`src/rtl/dog_phys_scheduler.sv`:
```
// Per-tick sequencer for the shared dog physics engine: one update per alive dog,
// then one collision check per alive pair (a<b), each guarded by a watchdog.
module dog_phys_scheduler #(
    parameter int NUM_DOGS  = 8,
    parameter int FRAME_DIV = 1,
    parameter int TIMEOUT   = 255
) (
    input  logic       clk50,
    input  logic       rst_n,
    input  logic       frame_start,
    input  logic [7:0] alive,
    output logic       upd_req,
    output logic [2:0] upd_idx,
    input  logic       upd_done,
    output logic       col_req,
    output logic [2:0] col_a,
    output logic [2:0] col_b,
    input  logic       col_done,
    output logic       busy,
    output logic       tick_done,
    output logic       overrun,
    output logic       fault,
    input  logic       flags_clr
);

    typedef enum logic [2:0] {
        S_IDLE     = 3'd0,
        S_UPD_SEL  = 3'd1,
        S_UPD_WAIT = 3'd2,
        S_COL_SEL  = 3'd3,
        S_COL_WAIT = 3'd4,
        S_DONE     = 3'd5
    } state_t;

    localparam logic [2:0] LAST_IDX  = 3'(NUM_DOGS - 1);
    localparam logic [2:0] LAST_A    = 3'(NUM_DOGS - 2);
    localparam logic [3:0] DIV_LAST  = 4'(FRAME_DIV - 1);
    localparam logic [7:0] WDOG_LAST = 8'(TIMEOUT - 1);

    state_t     r_state, w_state;
    logic [2:0] r_idx, w_idx;
    logic [2:0] r_a, w_a;
    logic [2:0] r_b, w_b;
    logic [7:0] r_latched, w_latched;
    logic [3:0] r_div, w_div;
    logic [7:0] r_wdog, w_wdog;
    logic       r_upd_req, w_upd_req;
    logic [2:0] r_upd_idx, w_upd_idx;
    logic       r_col_req, w_col_req;
    logic [2:0] r_col_a, w_col_a;
    logic [2:0] r_col_b, w_col_b;
    logic       r_busy, w_busy;
    logic       r_tick_done, w_tick_done;
    logic       r_overrun, w_overrun;
    logic       r_fault, w_fault;
    logic       w_fault_set;

    logic       w_timeout;
    logic       w_upd_end;
    logic       w_pair_end;
    logic       w_pair_wrap;
    logic [2:0] w_next_a;
    logic [2:0] w_next_b;

    assign w_timeout   = (r_wdog == WDOG_LAST);
    assign w_upd_end   = (r_idx == LAST_IDX);
    assign w_pair_wrap = (r_b == LAST_IDX);
    assign w_pair_end  = w_pair_wrap && (r_a == LAST_A);
    // Lexicographic pair walk: bump b, and on wrap restart b just above the new a.
    assign w_next_a    = w_pair_wrap ? (r_a + 3'd1) : r_a;
    assign w_next_b    = w_pair_wrap ? (r_a + 3'd2) : (r_b + 3'd1);

    assign upd_req   = r_upd_req;
    assign upd_idx   = r_upd_idx;
    assign col_req   = r_col_req;
    assign col_a     = r_col_a;
    assign col_b     = r_col_b;
    assign busy      = r_busy;
    assign tick_done = r_tick_done;
    assign overrun   = r_overrun;
    assign fault     = r_fault;

    // Next-state and next-output logic for the scheduler FSM and its flags.
    always_comb begin
        w_state     = r_state;
        w_idx       = r_idx;
        w_a         = r_a;
        w_b         = r_b;
        w_latched   = r_latched;
        w_div       = r_div;
        w_wdog      = r_wdog;
        w_upd_req   = r_upd_req;
        w_upd_idx   = r_upd_idx;
        w_col_req   = r_col_req;
        w_col_a     = r_col_a;
        w_col_b     = r_col_b;
        w_busy      = r_busy;
        w_tick_done = 1'b0;
        w_fault_set = 1'b0;

        case (r_state)
            S_IDLE: begin
                if (frame_start) begin
                    if (r_div == DIV_LAST) begin
                        w_div     = 4'd0;
                        w_latched = alive;
                        w_idx     = 3'd0;
                        w_busy    = 1'b1;
                        w_state   = S_UPD_SEL;
                    end else begin
                        w_div = r_div + 4'd1;
                    end
                end else begin
                    w_div = r_div;
                end
            end
            S_UPD_SEL: begin
                if (r_latched[r_idx]) begin
                    w_state   = S_UPD_WAIT;
                    w_upd_req = 1'b1;
                    w_upd_idx = r_idx;
                    w_wdog    = 8'd0;
                end else if (w_upd_end) begin
                    w_state = S_COL_SEL;
                    w_a     = 3'd0;
                    w_b     = 3'd1;
                end else begin
                    w_idx = r_idx + 3'd1;
                end
            end
            S_UPD_WAIT: begin
                // A completion sampled on the watchdog's last cycle still counts as done.
                if (upd_done || w_timeout) begin
                    w_upd_req   = 1'b0;
                    w_fault_set = !upd_done;
                    if (w_upd_end) begin
                        w_state = S_COL_SEL;
                        w_a     = 3'd0;
                        w_b     = 3'd1;
                    end else begin
                        w_state = S_UPD_SEL;
                        w_idx   = r_idx + 3'd1;
                    end
                end else begin
                    w_wdog = r_wdog + 8'd1;
                end
            end
            S_COL_SEL: begin
                if (r_latched[r_a] && r_latched[r_b]) begin
                    w_state   = S_COL_WAIT;
                    w_col_req = 1'b1;
                    w_col_a   = r_a;
                    w_col_b   = r_b;
                    w_wdog    = 8'd0;
                end else if (w_pair_end) begin
                    w_state     = S_DONE;
                    w_tick_done = 1'b1;
                end else begin
                    w_a = w_next_a;
                    w_b = w_next_b;
                end
            end
            S_COL_WAIT: begin
                if (col_done || w_timeout) begin
                    w_col_req   = 1'b0;
                    w_fault_set = !col_done;
                    if (w_pair_end) begin
                        w_state     = S_DONE;
                        w_tick_done = 1'b1;
                    end else begin
                        w_state = S_COL_SEL;
                        w_a     = w_next_a;
                        w_b     = w_next_b;
                    end
                end else begin
                    w_wdog = r_wdog + 8'd1;
                end
            end
            S_DONE: begin
                w_state = S_IDLE;
                w_busy  = 1'b0;
            end
            default: begin
                w_state   = S_IDLE;
                w_busy    = 1'b0;
                w_upd_req = 1'b0;
                w_col_req = 1'b0;
            end
        endcase

        // Setting a sticky flag wins over a same-cycle clear.
        if (frame_start && r_busy) begin
            w_overrun = 1'b1;
        end else if (flags_clr) begin
            w_overrun = 1'b0;
        end else begin
            w_overrun = r_overrun;
        end

        if (w_fault_set) begin
            w_fault = 1'b1;
        end else if (flags_clr) begin
            w_fault = 1'b0;
        end else begin
            w_fault = r_fault;
        end
    end

    // State and registered-output update; reset aborts any tick in flight.
    always_ff @(posedge clk50 or negedge rst_n) begin
        if (!rst_n) begin
            r_state     <= S_IDLE;
            r_idx       <= 3'd0;
            r_a         <= 3'd0;
            r_b         <= 3'd0;
            r_latched   <= 8'd0;
            r_div       <= 4'd0;
            r_wdog      <= 8'd0;
            r_upd_req   <= 1'b0;
            r_upd_idx   <= 3'd0;
            r_col_req   <= 1'b0;
            r_col_a     <= 3'd0;
            r_col_b     <= 3'd0;
            r_busy      <= 1'b0;
            r_tick_done <= 1'b0;
            r_overrun   <= 1'b0;
            r_fault     <= 1'b0;
        end else begin
            r_state     <= w_state;
            r_idx       <= w_idx;
            r_a         <= w_a;
            r_b         <= w_b;
            r_latched   <= w_latched;
            r_div       <= w_div;
            r_wdog      <= w_wdog;
            r_upd_req   <= w_upd_req;
            r_upd_idx   <= w_upd_idx;
            r_col_req   <= w_col_req;
            r_col_a     <= w_col_a;
            r_col_b     <= w_col_b;
            r_busy      <= w_busy;
            r_tick_done <= w_tick_done;
            r_overrun   <= w_overrun;
            r_fault     <= w_fault;
        end
    end

endmodule

```
`config.mk`:
```
export PLATFORM = ihp-sg13g2
export DESIGN_NAME = dog_phys_scheduler
export DESIGN_NICKNAME = d
export VERILOG_FILES = /design/src/rtl/dog_phys_scheduler.sv
export SDC_FILE = /design/constraint.sdc
export NUM_CORES = 1
export LEC_CHECK = 0
export BUFFER_PORTS_ARGS = -buffer_cell sg13g2_buf_1
export CAP_MARGIN = 20
export CORE_ASPECT_RATIO = 1.4
export CORE_MARGIN = 20
export CORE_UTILIZATION = 63
export DETAILED_ROUTE_END_ITERATION = 7
export PLACE_DENSITY_LB_ADDON = 0.15
export SYNTH_ARGS = -nofsm -noshare
export SYNTH_HDL_FRONTEND = slang
export SYNTH_SLANG_ARGS = --single-unit
```
`constraint.sdc`:
```
create_clock -name clk50 -period 2.35 [get_ports clk50]
set_input_delay 0.3525 -clock clk50 [delete_from_list [all_inputs] [get_ports clk50]]
set_output_delay 0.3525 -clock clk50 [all_outputs]
set_load 0.1 [all_outputs]
```
==> impl_metrics.env, run 1 <==
export IMPL_status="complete, no violations"
export IMPL_holdCritPathClass="reg2reg"
export IMPL_tns_ns=0
export IMPL_via_count=2217
export IMPL_reg2reg_slack_ns=0.73
export IMPL_synth_distinct_cells=28
export IMPL_dieWidth_um=114
export IMPL_grt_overflow_total=0
export IMPL_relSlewSlack_pct=83.2
export IMPL_max_cap_viol_count=0
export IMPL_whs_endpoint="col_a[1]"
export IMPL_p_int_w=0.00202
export IMPL_rsz0062_at_grt="no"
export IMPL_tightest_slew_ns=0.422
export IMPL_cts_clk_slew_worst_paths_ns=0.04
export IMPL_fin_cells=327
export IMPL_rows=26
export IMPL_ir_worst_vdd_v=0.0144
export IMPL_antenna_found_initial=0
export IMPL_fin_ws_ns=0.727
export IMPL_crit_type="reg2reg"
export IMPL_start_util_pct=67.1
export IMPL_cts_sinks=47
export IMPL_finalNetCount=342
export IMPL_worst_r2r_endpoint="r_b[2]"
export IMPL_power_frac_clock_pct=9.6
export IMPL_netlist_area_um2=4880
export IMPL_gp_congestion=0.485
export IMPL_holdPathStages=2
export IMPL_syn_to_final_growth_pct=6.66
export IMPL_slew_violations=0
export IMPL_synthCells=288
export IMPL_crit_path_end_kind="flip-flop"
export IMPL_avgSynthCellArea_um2=16.9
export IMPL_critPathMaxFanout=7
export IMPL_cts_root_buffer="buf_4"
export IMPL_hpwl_um=6460
export IMPL_viasPerCell=6.78
export IMPL_yosysSeqAreaShare_pct=47.2
export IMPL_drive_gt1_share_pct=3.67
export IMPL_hp_start="col_a[1]"
export IMPL_p_comb_share_pct=40.5
export IMPL_min_period_over_period_pct=69.1
export IMPL_power_switching_w=0.00109
export IMPL_ys_ff_latch=47
export IMPL_netSwitchingFraction_pct=35.0
export IMPL_n_antenna_cell=0
export IMPL_fmax_ghz=0.616
export IMPL_drv_fanout=0
export IMPL_insertion_delay_ns=0.22
export IMPL_h_tree_depth=3
export IMPL_cts_setup_buffers=0
export IMPL_finalHoldViolCount=0
export IMPL_cts_path_max_buffers=2
export IMPL_ctsHoldBuffers=0
export IMPL_cts_tree="done"
export IMPL_ant_nets=0
export IMPL_avgRoutedWirePerCell_um=25.0
export IMPL_die_y_um=144
export IMPL_design_area_um2=5200
export IMPL_reg2reg_depth=6
export IMPL_grt_pass1_vias=2218
export IMPL_seqPwrFrac_pct=49.8
export IMPL_ios=29
export IMPL_post_place_ws_ns=0.737
export IMPL_dr_pass1_iters=4
export IMPL_yosys_warnings=1
export IMPL_taps=0
export IMPL_final_common_cell="dfrbpq_1"
export IMPL_drcViolationCount=0
export IMPL_arrival_ns=1.70
export IMPL_cts_repair_resized=0
export IMPL_finalWirelength_um=8170
export IMPL_syn_num_nets=302
export IMPL_grt_usage_pct=7.25
export IMPL_fill_cells=339
export IMPL_place_inst=317
export IMPL_r2r_start="r_wdog[5]"
export IMPL_core_um2=7260
export IMPL_setup_violations=0
export IMPL_holdWs_ns=0.285
export IMPL_min_period_ns=1.62
export IMPL_io_buffers=28
export IMPL_final_cell_mix="dfrbpq_1, buf_1, nand3_1"
export IMPL_drt_iter0_drc=205
export IMPL_grt_max_degree=9
export IMPL_finClkSkew_ns=0.00367
export IMPL_p_per_area_nw_per_um2=598
export IMPL_dieArea_um2=16500
export IMPL_grt_pass1_wl_um=13500
export IMPL_place_area_um2=5070
export IMPL_required_ns=2.43
export IMPL_leakagePower_nw=155
export IMPL_cts_buffers=9
export IMPL_cp_start_kind="flip-flop"
[how the worst max path moves through the flow]
| stage | from | endpoint | slack (ns) | cells past startpoint |
|---|---|---|---|---|
| after floorplan | r_wdog[3] | r_a[0] | 1.01 | 7 |
| after global placement | r_wdog[5] | r_b[2] | 0.73 | 6 |
| after detailed placement | r_wdog[5] | r_b[2] | 0.74 | 6 |
| after CTS | r_wdog[5] | r_b[2] | 0.72 | 6 |
| after global routing | r_wdog[5] | r_b[2] | 0.63 | 6 |
| final | r_wdog[5] | r_b[2] | 0.73 | 6 |
[power groups by stage]
stage          clock (W)  sequential [W]  combinational [W]
3_3_place_gp           0         0.00156            0.00124
6_report        0.000300         0.00155            0.00126
5_1_grt         0.000336         0.00158            0.00136
3_5_place_dp           0         0.00157            0.00125
2_1_floorplan          0         0.00173           0.000871
4_1_cts         0.000310         0.00155            0.00126
[metal layers]
layer	wire length [µm]	GRT usage, %	share of wire [%]	up-vias
Metal2	4390	19.6	54	981
Metal5	21	0	0.26	-
Metal1	-	-	-	1149
Metal3	3170	10.1	39	85
Metal4	590	0.166	7.2	2
[cells in the mapped netlist (all sizes together)]
library cell  count  share of area [%]
a21o             12                3.1
a21oi            12                2.3
a221oi            5                1.5
a22oi             6                1.3
and2              7                1.3
and4              5                1.5
buf              16                3.0
dfrbpq           47                 47
inv              13                1.5
mux2             22                8.2
mux4              5                3.9
nand2            27                4.0
nand2b            9                1.7
nand3            28                5.2
nand3b            4                1.0
nand4             5                1.1
nor2             17                2.5
nor2b             6                1.1
nor3              9                1.7
o21ai            24                4.5
or2               3               0.56
or3               1               0.26
xnor2             4                1.2
xor2              1               0.30
[registers in the layout, indices dropped and copies added (netlist names), 3 cells and up]
signal	flops
r_latched	8
r_wdog	8
r_div	4
col_a	3
col_b	3
r_a	3
r_b	3
r_idx	3
r_state	3
upd_idx	3
[critical path: stages (launching register included)]
cell      delay [ns]
dfrbpq_1        0.23
and4_1          0.17
nand4_1         0.32
a221oi_1        0.30
a21o_1          0.22
nor2_1          0.09
a221oi_1        0.16
[through the flow]
stage               total power [W]  utilization (%)
floorplan                   0.00261                -
global placement            0.00280             69.7
detailed placement          0.00282             69.7
CTS                         0.00312             71.6
global route                0.00328             71.6
finish                      0.00311             71.6
[cells by family after synthesis]
kind of cell	synth area share (%)
compound gates	12.8
simple gates	22.0
buf+inv	4.46
mux	12.1
flops	47.2
xor+xnor	1.49
[layout make-up]
cell class | instances | area [µm²] | area share (%)
Timing Repair Buffer | 45 | 336 | 6.45
Multi-Input combinational cell | 212 | 2360 | 45.3
Clock inverter | 1 | 5.44 | 0.105
Clock buffer | 9 | 131 | 2.51
Inverter | 13 | 70.8 | 1.36
Sequential cell | 47 | 2300 | 44.3
(Power assumes the default switching activity.)
==> inputs of run 2 (changes only) <==
CORE_UTILIZATION = 59   (was 63)
clock period = 1.6 ns   (was 2.35 ns; I/O delays follow)
==> impl_metrics.env, run 2 (synthesis results as in run 1) <==
export IMPL_status="complete, no violations"
export IMPL_finalNetCount=353
export IMPL_cp_start_kind="flip-flop"
export IMPL_slew_violations=0
export IMPL_critPathMaxFanout=6
export IMPL_cts_clk_slew_worst_paths_ns=0.05
export IMPL_syn_to_final_growth_pct=8.22
export IMPL_ir_worst_vdd_v=0.00895
export IMPL_r2r_start="r_wdog[5]"
export IMPL_crit_type="reg2reg"
export IMPL_cts_root_buffer="buf_4"
export IMPL_reg2reg_slack_ns=0.14
export IMPL_finClkSkew_ns=0.00437
export IMPL_hpwl_um=6480
export IMPL_viasPerCell=6.54
export IMPL_dr_pass1_iters=4
export IMPL_insertion_delay_ns=0.23
export IMPL_grt_max_degree=9
export IMPL_fill_cells=391
export IMPL_slowest_delay_ns=0.22
export IMPL_tns_ns=0
export IMPL_n_antenna_cell=0
export IMPL_required_ns=1.72
export IMPL_drv_fanout=0
export IMPL_start_util_pct=62.6
export IMPL_path_common_cell="a21oi_1"
export IMPL_place_inst=328
export IMPL_finalHoldViolCount=0
export IMPL_crit_path_end_kind="flip-flop"
export IMPL_antenna_found_initial=0
export IMPL_worst_r2r_endpoint="r_b[0]"
export IMPL_cp_startpoint="r_wdog[5]"
export IMPL_holdPathStages=2
export IMPL_max_cap_viol_count=0
export IMPL_dieArea_um2=17200
export IMPL_cts_setup_buffers=0
export IMPL_crit_chain="and4_1, nand4_1, buf_1, a21oi_1, a21oi_1, a21oi_1, mux2_1"
export IMPL_taps=0
export IMPL_final_cell_mix="buf_1, dfrbpq_1, nand3_1"
export IMPL_cts_buffers=9
export IMPL_finalWirelength_um=8220
export IMPL_grt_overflow_total=0
export IMPL_cts_tree="done"
export IMPL_crit_slowest_cell="dfrbpq_1"
export IMPL_holdWs_ns=0.195
export IMPL_ant_nets=0
export IMPL_final_common_cell="buf_1"
export IMPL_gp_congestion=0.482
export IMPL_grt_usage_pct=6.88
export IMPL_reg_top3="r_latched x8, r_wdog x8, r_div x4"
export IMPL_drive_gt1_share_pct=3.85
export IMPL_cts_path_max_buffers=2
export IMPL_h_tree_depth=3
export IMPL_ctsHoldBuffers=0
export IMPL_min_period_ns=1.46
export IMPL_reg2reg_depth=7
export IMPL_rsz0062_at_grt="no"
export IMPL_dieWidth_um=117
export IMPL_avgRoutedWirePerCell_um=24.3
export IMPL_design_area_um2=5280
export IMPL_fmax_ghz=0.685
export IMPL_die_y_um=148
export IMPL_ios=29
export IMPL_io_buffers=28
export IMPL_drcViolationCount=0
export IMPL_place_area_um2=5140
export IMPL_rows=27
export IMPL_p_per_area_nw_per_um2=871
export IMPL_via_count=2212
export IMPL_min_period_over_period_pct=91.2
export IMPL_drt_iter0_drc=142
export IMPL_core_um2=7790
export IMPL_tightest_slew_ns=0.433
export IMPL_relSlewSlack_pct=82.7
export IMPL_grt_pass1_wl_um=13300
export IMPL_grt_pass1_vias=2238
export IMPL_cts_sinks=47
export IMPL_fin_cells=338
export IMPL_setup_worst_path_end="r_b[0]"
export IMPL_cts_repair_resized=0
export IMPL_setup_violations=0
export IMPL_holdCritPathClass="in2reg"
export IMPL_leakagePower_nw=181
export IMPL_arrival_ns=1.58
run 2: worst min-delay path by stage:
stage                        start      endpoint  slack (ns)
after floorplan           r_div[3]      r_div[3]        0.26
after global placement    col_b[2]      col_b[2]        0.27
after detailed placement  r_div[3]      r_div[3]        0.27
after CTS                 alive[7]  r_latched[7]        0.18
after global routing      alive[4]  r_latched[4]        0.17
final                     alive[7]  r_latched[7]        0.20
run 2: per-layer routing:
| layer | wire length (µm) | global-route usage, % |
|---|---|---|
| Metal5 | 0 | 0 |
| Metal4 | 192 | 0 |
| Metal3 | 3360 | 9.69 |
| Metal2 | 4670 | 19.1 |
run 2: worst max-delay path: cells and delay by family, from the launching register on:
kind | cells | cell delay, ns
compound gates | 3 | 0.43
simple gates | 2 | 0.34
flops | 1 | 0.22
mux | 1 | 0.20
buf+inv | 1 | 0.15
run 2: final cells by class:
| cell class | count | area, µm² | share of cell area, % |
|---|---|---|---|
| inverter | 13 | 70.8 | 1.34 |
| sequential | 47 | 2300 | 43.6 |
| multi-input combinational | 212 | 2360 | 44.7 |
| clock inverter | 1 | 5.44 | 0.103 |
| timing repair buffer | 56 | 412 | 7.80 |
| clock buffer | 9 | 131 | 2.48 |
run 2: metrics by stage:
stage	power, W	util [%]	setup slack (ns)
after global routing	0.00485	67.8	0.00160
after CTS	0.00462	67.8	0.132
after detailed placement	0.00416	66.0	0.149
final	0.00460	67.8	0.141
after global placement	0.00415	66.0	0.187
after floorplan	0.00383	-	0.263
run 2: report_power, final:
| part | internal, W | switching [W] |
|---|---|---|
| combinational | 0.000726 | 0.00115 |
| clock | 0.000208 | 0.000237 |
| sequential | 0.00205 | 0.000224 |
==> inputs of run 3 (changes only) <==
ABC_AREA = 1   (was not set)
==> impl_metrics.env, run 3 <==
export IMPL_power_switching_w=0.00137
export IMPL_holdPathStages=3
export IMPL_grt_overflow_total=0
export IMPL_slowest_delay_ns=0.23
export IMPL_ctsHoldBuffers=0
export IMPL_finalNetCount=396
export IMPL_start_util_pct=61.5
export IMPL_reg2reg_depth=11
export IMPL_crit_chain="inv_4, nand3_1, nand2_2, nor2_2, nand2b_1, nor2_1, nand3_1, buf_2, nand2_1, nand2_1, nand2_1"
export IMPL_ant_nets=0
export IMPL_grt_pass1_vias=2204
export IMPL_drcViolationCount=0
export IMPL_netSwitchingFraction_pct=33.9
export IMPL_p_comb_share_pct=33.6
export IMPL_power_frac_clock_pct=11.1
export IMPL_tns_ns=0
export IMPL_yosysMostFrequentCell="nand2_1"
export IMPL_arrival_ns=1.52
export IMPL_final_cell_mix="nand2_1, dfrbpq_1, buf_1"
export IMPL_finalWirelength_um=8050
export IMPL_holdWs_ns=0.166
export IMPL_dr_pass1_iters=4
export IMPL_antenna_found_initial=0
export IMPL_drv_fanout=0
export IMPL_cts_path_max_buffers=2
export IMPL_dieArea_um2=16800
export IMPL_rsz0062_at_grt="no"
export IMPL_grt_pass1_wl_um=13200
export IMPL_cts_buffers=9
export IMPL_r2r_start="r_state[1]"
export IMPL_crit_type="reg2reg"
export IMPL_seqPwrFrac_pct=55.4
export IMPL_post_place_ws_ns=0.188
export IMPL_max_cap_viol_count=0
export IMPL_tightest_slew_ns=0.440
export IMPL_synthCells=331
export IMPL_seq_area_um2=2300
export IMPL_netlist_area_leader_share_pct=49.0
export IMPL_synth_main_ff_cell="dfrbpq_1"
export IMPL_reg_top3="r_latched x8, r_wdog x8, r_div x4"
export IMPL_synth_top_area_cell="dfrbpq_1"
export IMPL_final_common_cell="nand2_1"
export IMPL_yosysSeqAreaShare_pct=49.0
export IMPL_finClkSkew_ns=0.00417
export IMPL_avgSynthCellArea_um2=14.2
export IMPL_core_um2=7640
export IMPL_place_area_um2=4980
export IMPL_ir_worst_vdd_v=0.00871
export IMPL_required_ns=1.71
export IMPL_leakagePower_nw=177
export IMPL_rows=27
export IMPL_avgRoutedWirePerCell_um=21.1
export IMPL_multiInputGateArea_um2=2110
export IMPL_ios=29
export IMPL_n_antenna_cell=0
export IMPL_synth_distinct_cells=31
export IMPL_cts_clk_slew_worst_paths_ns=0.05
export IMPL_grt_max_degree=9
export IMPL_synthTopCellsByArea="dfrbpq_1, nand2_1, nand3_1"
export IMPL_fill_cells=399
export IMPL_h_tree_depth=3
export IMPL_yosys_warnings=1
export IMPL_cts_root_buffer="buf_4"
export IMPL_hpwl_um=6400
export IMPL_syn_to_final_growth_pct=8.87
export IMPL_cp_start_kind="flip-flop"
export IMPL_crit_slowest_cell="dfrbpq_1"
export IMPL_setup_violations=0
export IMPL_gp_congestion=0.503
export IMPL_taps=0
export IMPL_critPathMaxFanout=8
export IMPL_crit_path_end_kind="flip-flop"
export IMPL_dieWidth_um=115
export IMPL_fin_ws_ns=0.193
export IMPL_cts_tree="done"
export IMPL_die_y_um=146
export IMPL_cp_startpoint="r_state[1]"
export IMPL_min_period_over_period_pct=87.9
export IMPL_drive_gt1_share_pct=8.92
export IMPL_insertion_delay_ns=0.23
export IMPL_syn_num_nets=345
export IMPL_io_buffers=28
export IMPL_p_per_area_nw_per_um2=791
export IMPL_p_int_w=0.00268
export IMPL_holdCritPathClass="in2reg"
export IMPL_slew_violations=0
export IMPL_min_period_ns=1.41
export IMPL_path_common_cell="nand2_1"
export IMPL_relSlewSlack_pct=82.5
export IMPL_hp_start="alive[6]"
export IMPL_fin_cells=381
export IMPL_grt_usage_pct=6.99
export IMPL_drt_iter0_drc=155
export IMPL_netlist_top_cells_count="nand2_1, dfrbpq_1, inv_1, nor2_1"
export IMPL_fmax_ghz=0.711
export IMPL_place_inst=371
export IMPL_viasPerCell=5.82
export IMPL_cts_sinks=47
export IMPL_ys_ff_latch=47
export IMPL_design_area_um2=5120
export IMPL_via_count=2216
export IMPL_netlist_area_um2=4700
export IMPL_status="complete, no violations"
export IMPL_finalHoldViolCount=0
run 3: changes by cell type in the layout (fill, tap and decap cells not counted), moves of 5 or more:
cell | previous run | this run
and2_1 | 7 | 1
mux4_1 | 5 | 0
and4_1 | 5 | 0
nor2_1 | 17 | 32
a22oi_1 | 6 | 1
nand2_1 | 27 | 88
nand2_2 | 0 | 7
inv_1 | 14 | 35
mux2_1 | 22 | 5
buf_1 | 53 | 38
nor3_1 | 9 | 4
a21o_1 | 12 | 7
run 3: cell families (layout without fill, tap and decap cells):
logic type             count (synthesis)  after routing  share of synthesized area, %
multiplexers                           5              5                          1.93
XOR/XNOR                               4              4                          1.23
flip-flops                            47             47                          49.0
AND/OR/NAND/NOR                      181            181                          31.2
buffers and inverters                 44             94                          6.25
AO/OA/AOI/OAI                         50             50                          10.5
run 3: area by class of cell:
cell class	instances	share of cell area (%)
flip-flops and latches	47	45.0
clock inverters	1	0.106
inverters	39	4.39
multi-input cells	240	41.1
clock buffers	9	2.55
repair buffers	45	6.84
run 3: repair_timing:
item,CTS,global route
endpoints found under the setup margin,0,2
setup buffers,0,0
resized for setup,0,1
run 3: worst paths after layout:
check,end,slack (ns)
setup / recovery,r_a[0],0.19
hold reg to reg,r_div[3],0.29
setup reg to reg,r_a[0],0.19
hold / removal,r_latched[6],0.17
max in group asynchronous,r_a[2],0.92
min in group asynchronous,r_latched[6],0.31
run 3: routing by layer:
metal	wire length, µm	share of wire, %	up-vias	global-route usage (%)
Metal5	0	0	-	0
Metal4	429	5.3	0	0.0850
Metal3	3110	39	54	9.85
Metal2	4510	56	956	19.3
Metal1	-	-	1206	-
run 3: power by group through the flow:
stage               logic [W]  registers, W  clock network (W)
finish                0.00136       0.00224           0.000448
global route          0.00150       0.00227           0.000517
CTS                   0.00137       0.00225           0.000467
detailed placement    0.00135       0.00227                  0
global placement      0.00133       0.00226                  0
floorplan            0.000755       0.00255                  0
run 3: worst max-delay path, delay by kind of cell (launching register included):
family / cells / cell delay [ns]
simple gates: 9 / 0.86
buf+inv: 2 / 0.20
flops: 1 / 0.23
run 3: stage by stage:
step	power, W	utilization (%)
floorplan	0.00330	-
global placement	0.00360	65.2
detailed placement	0.00362	65.2
CTS	0.00408	67.0
global route	0.00428	67.0
finish	0.00405	67.0
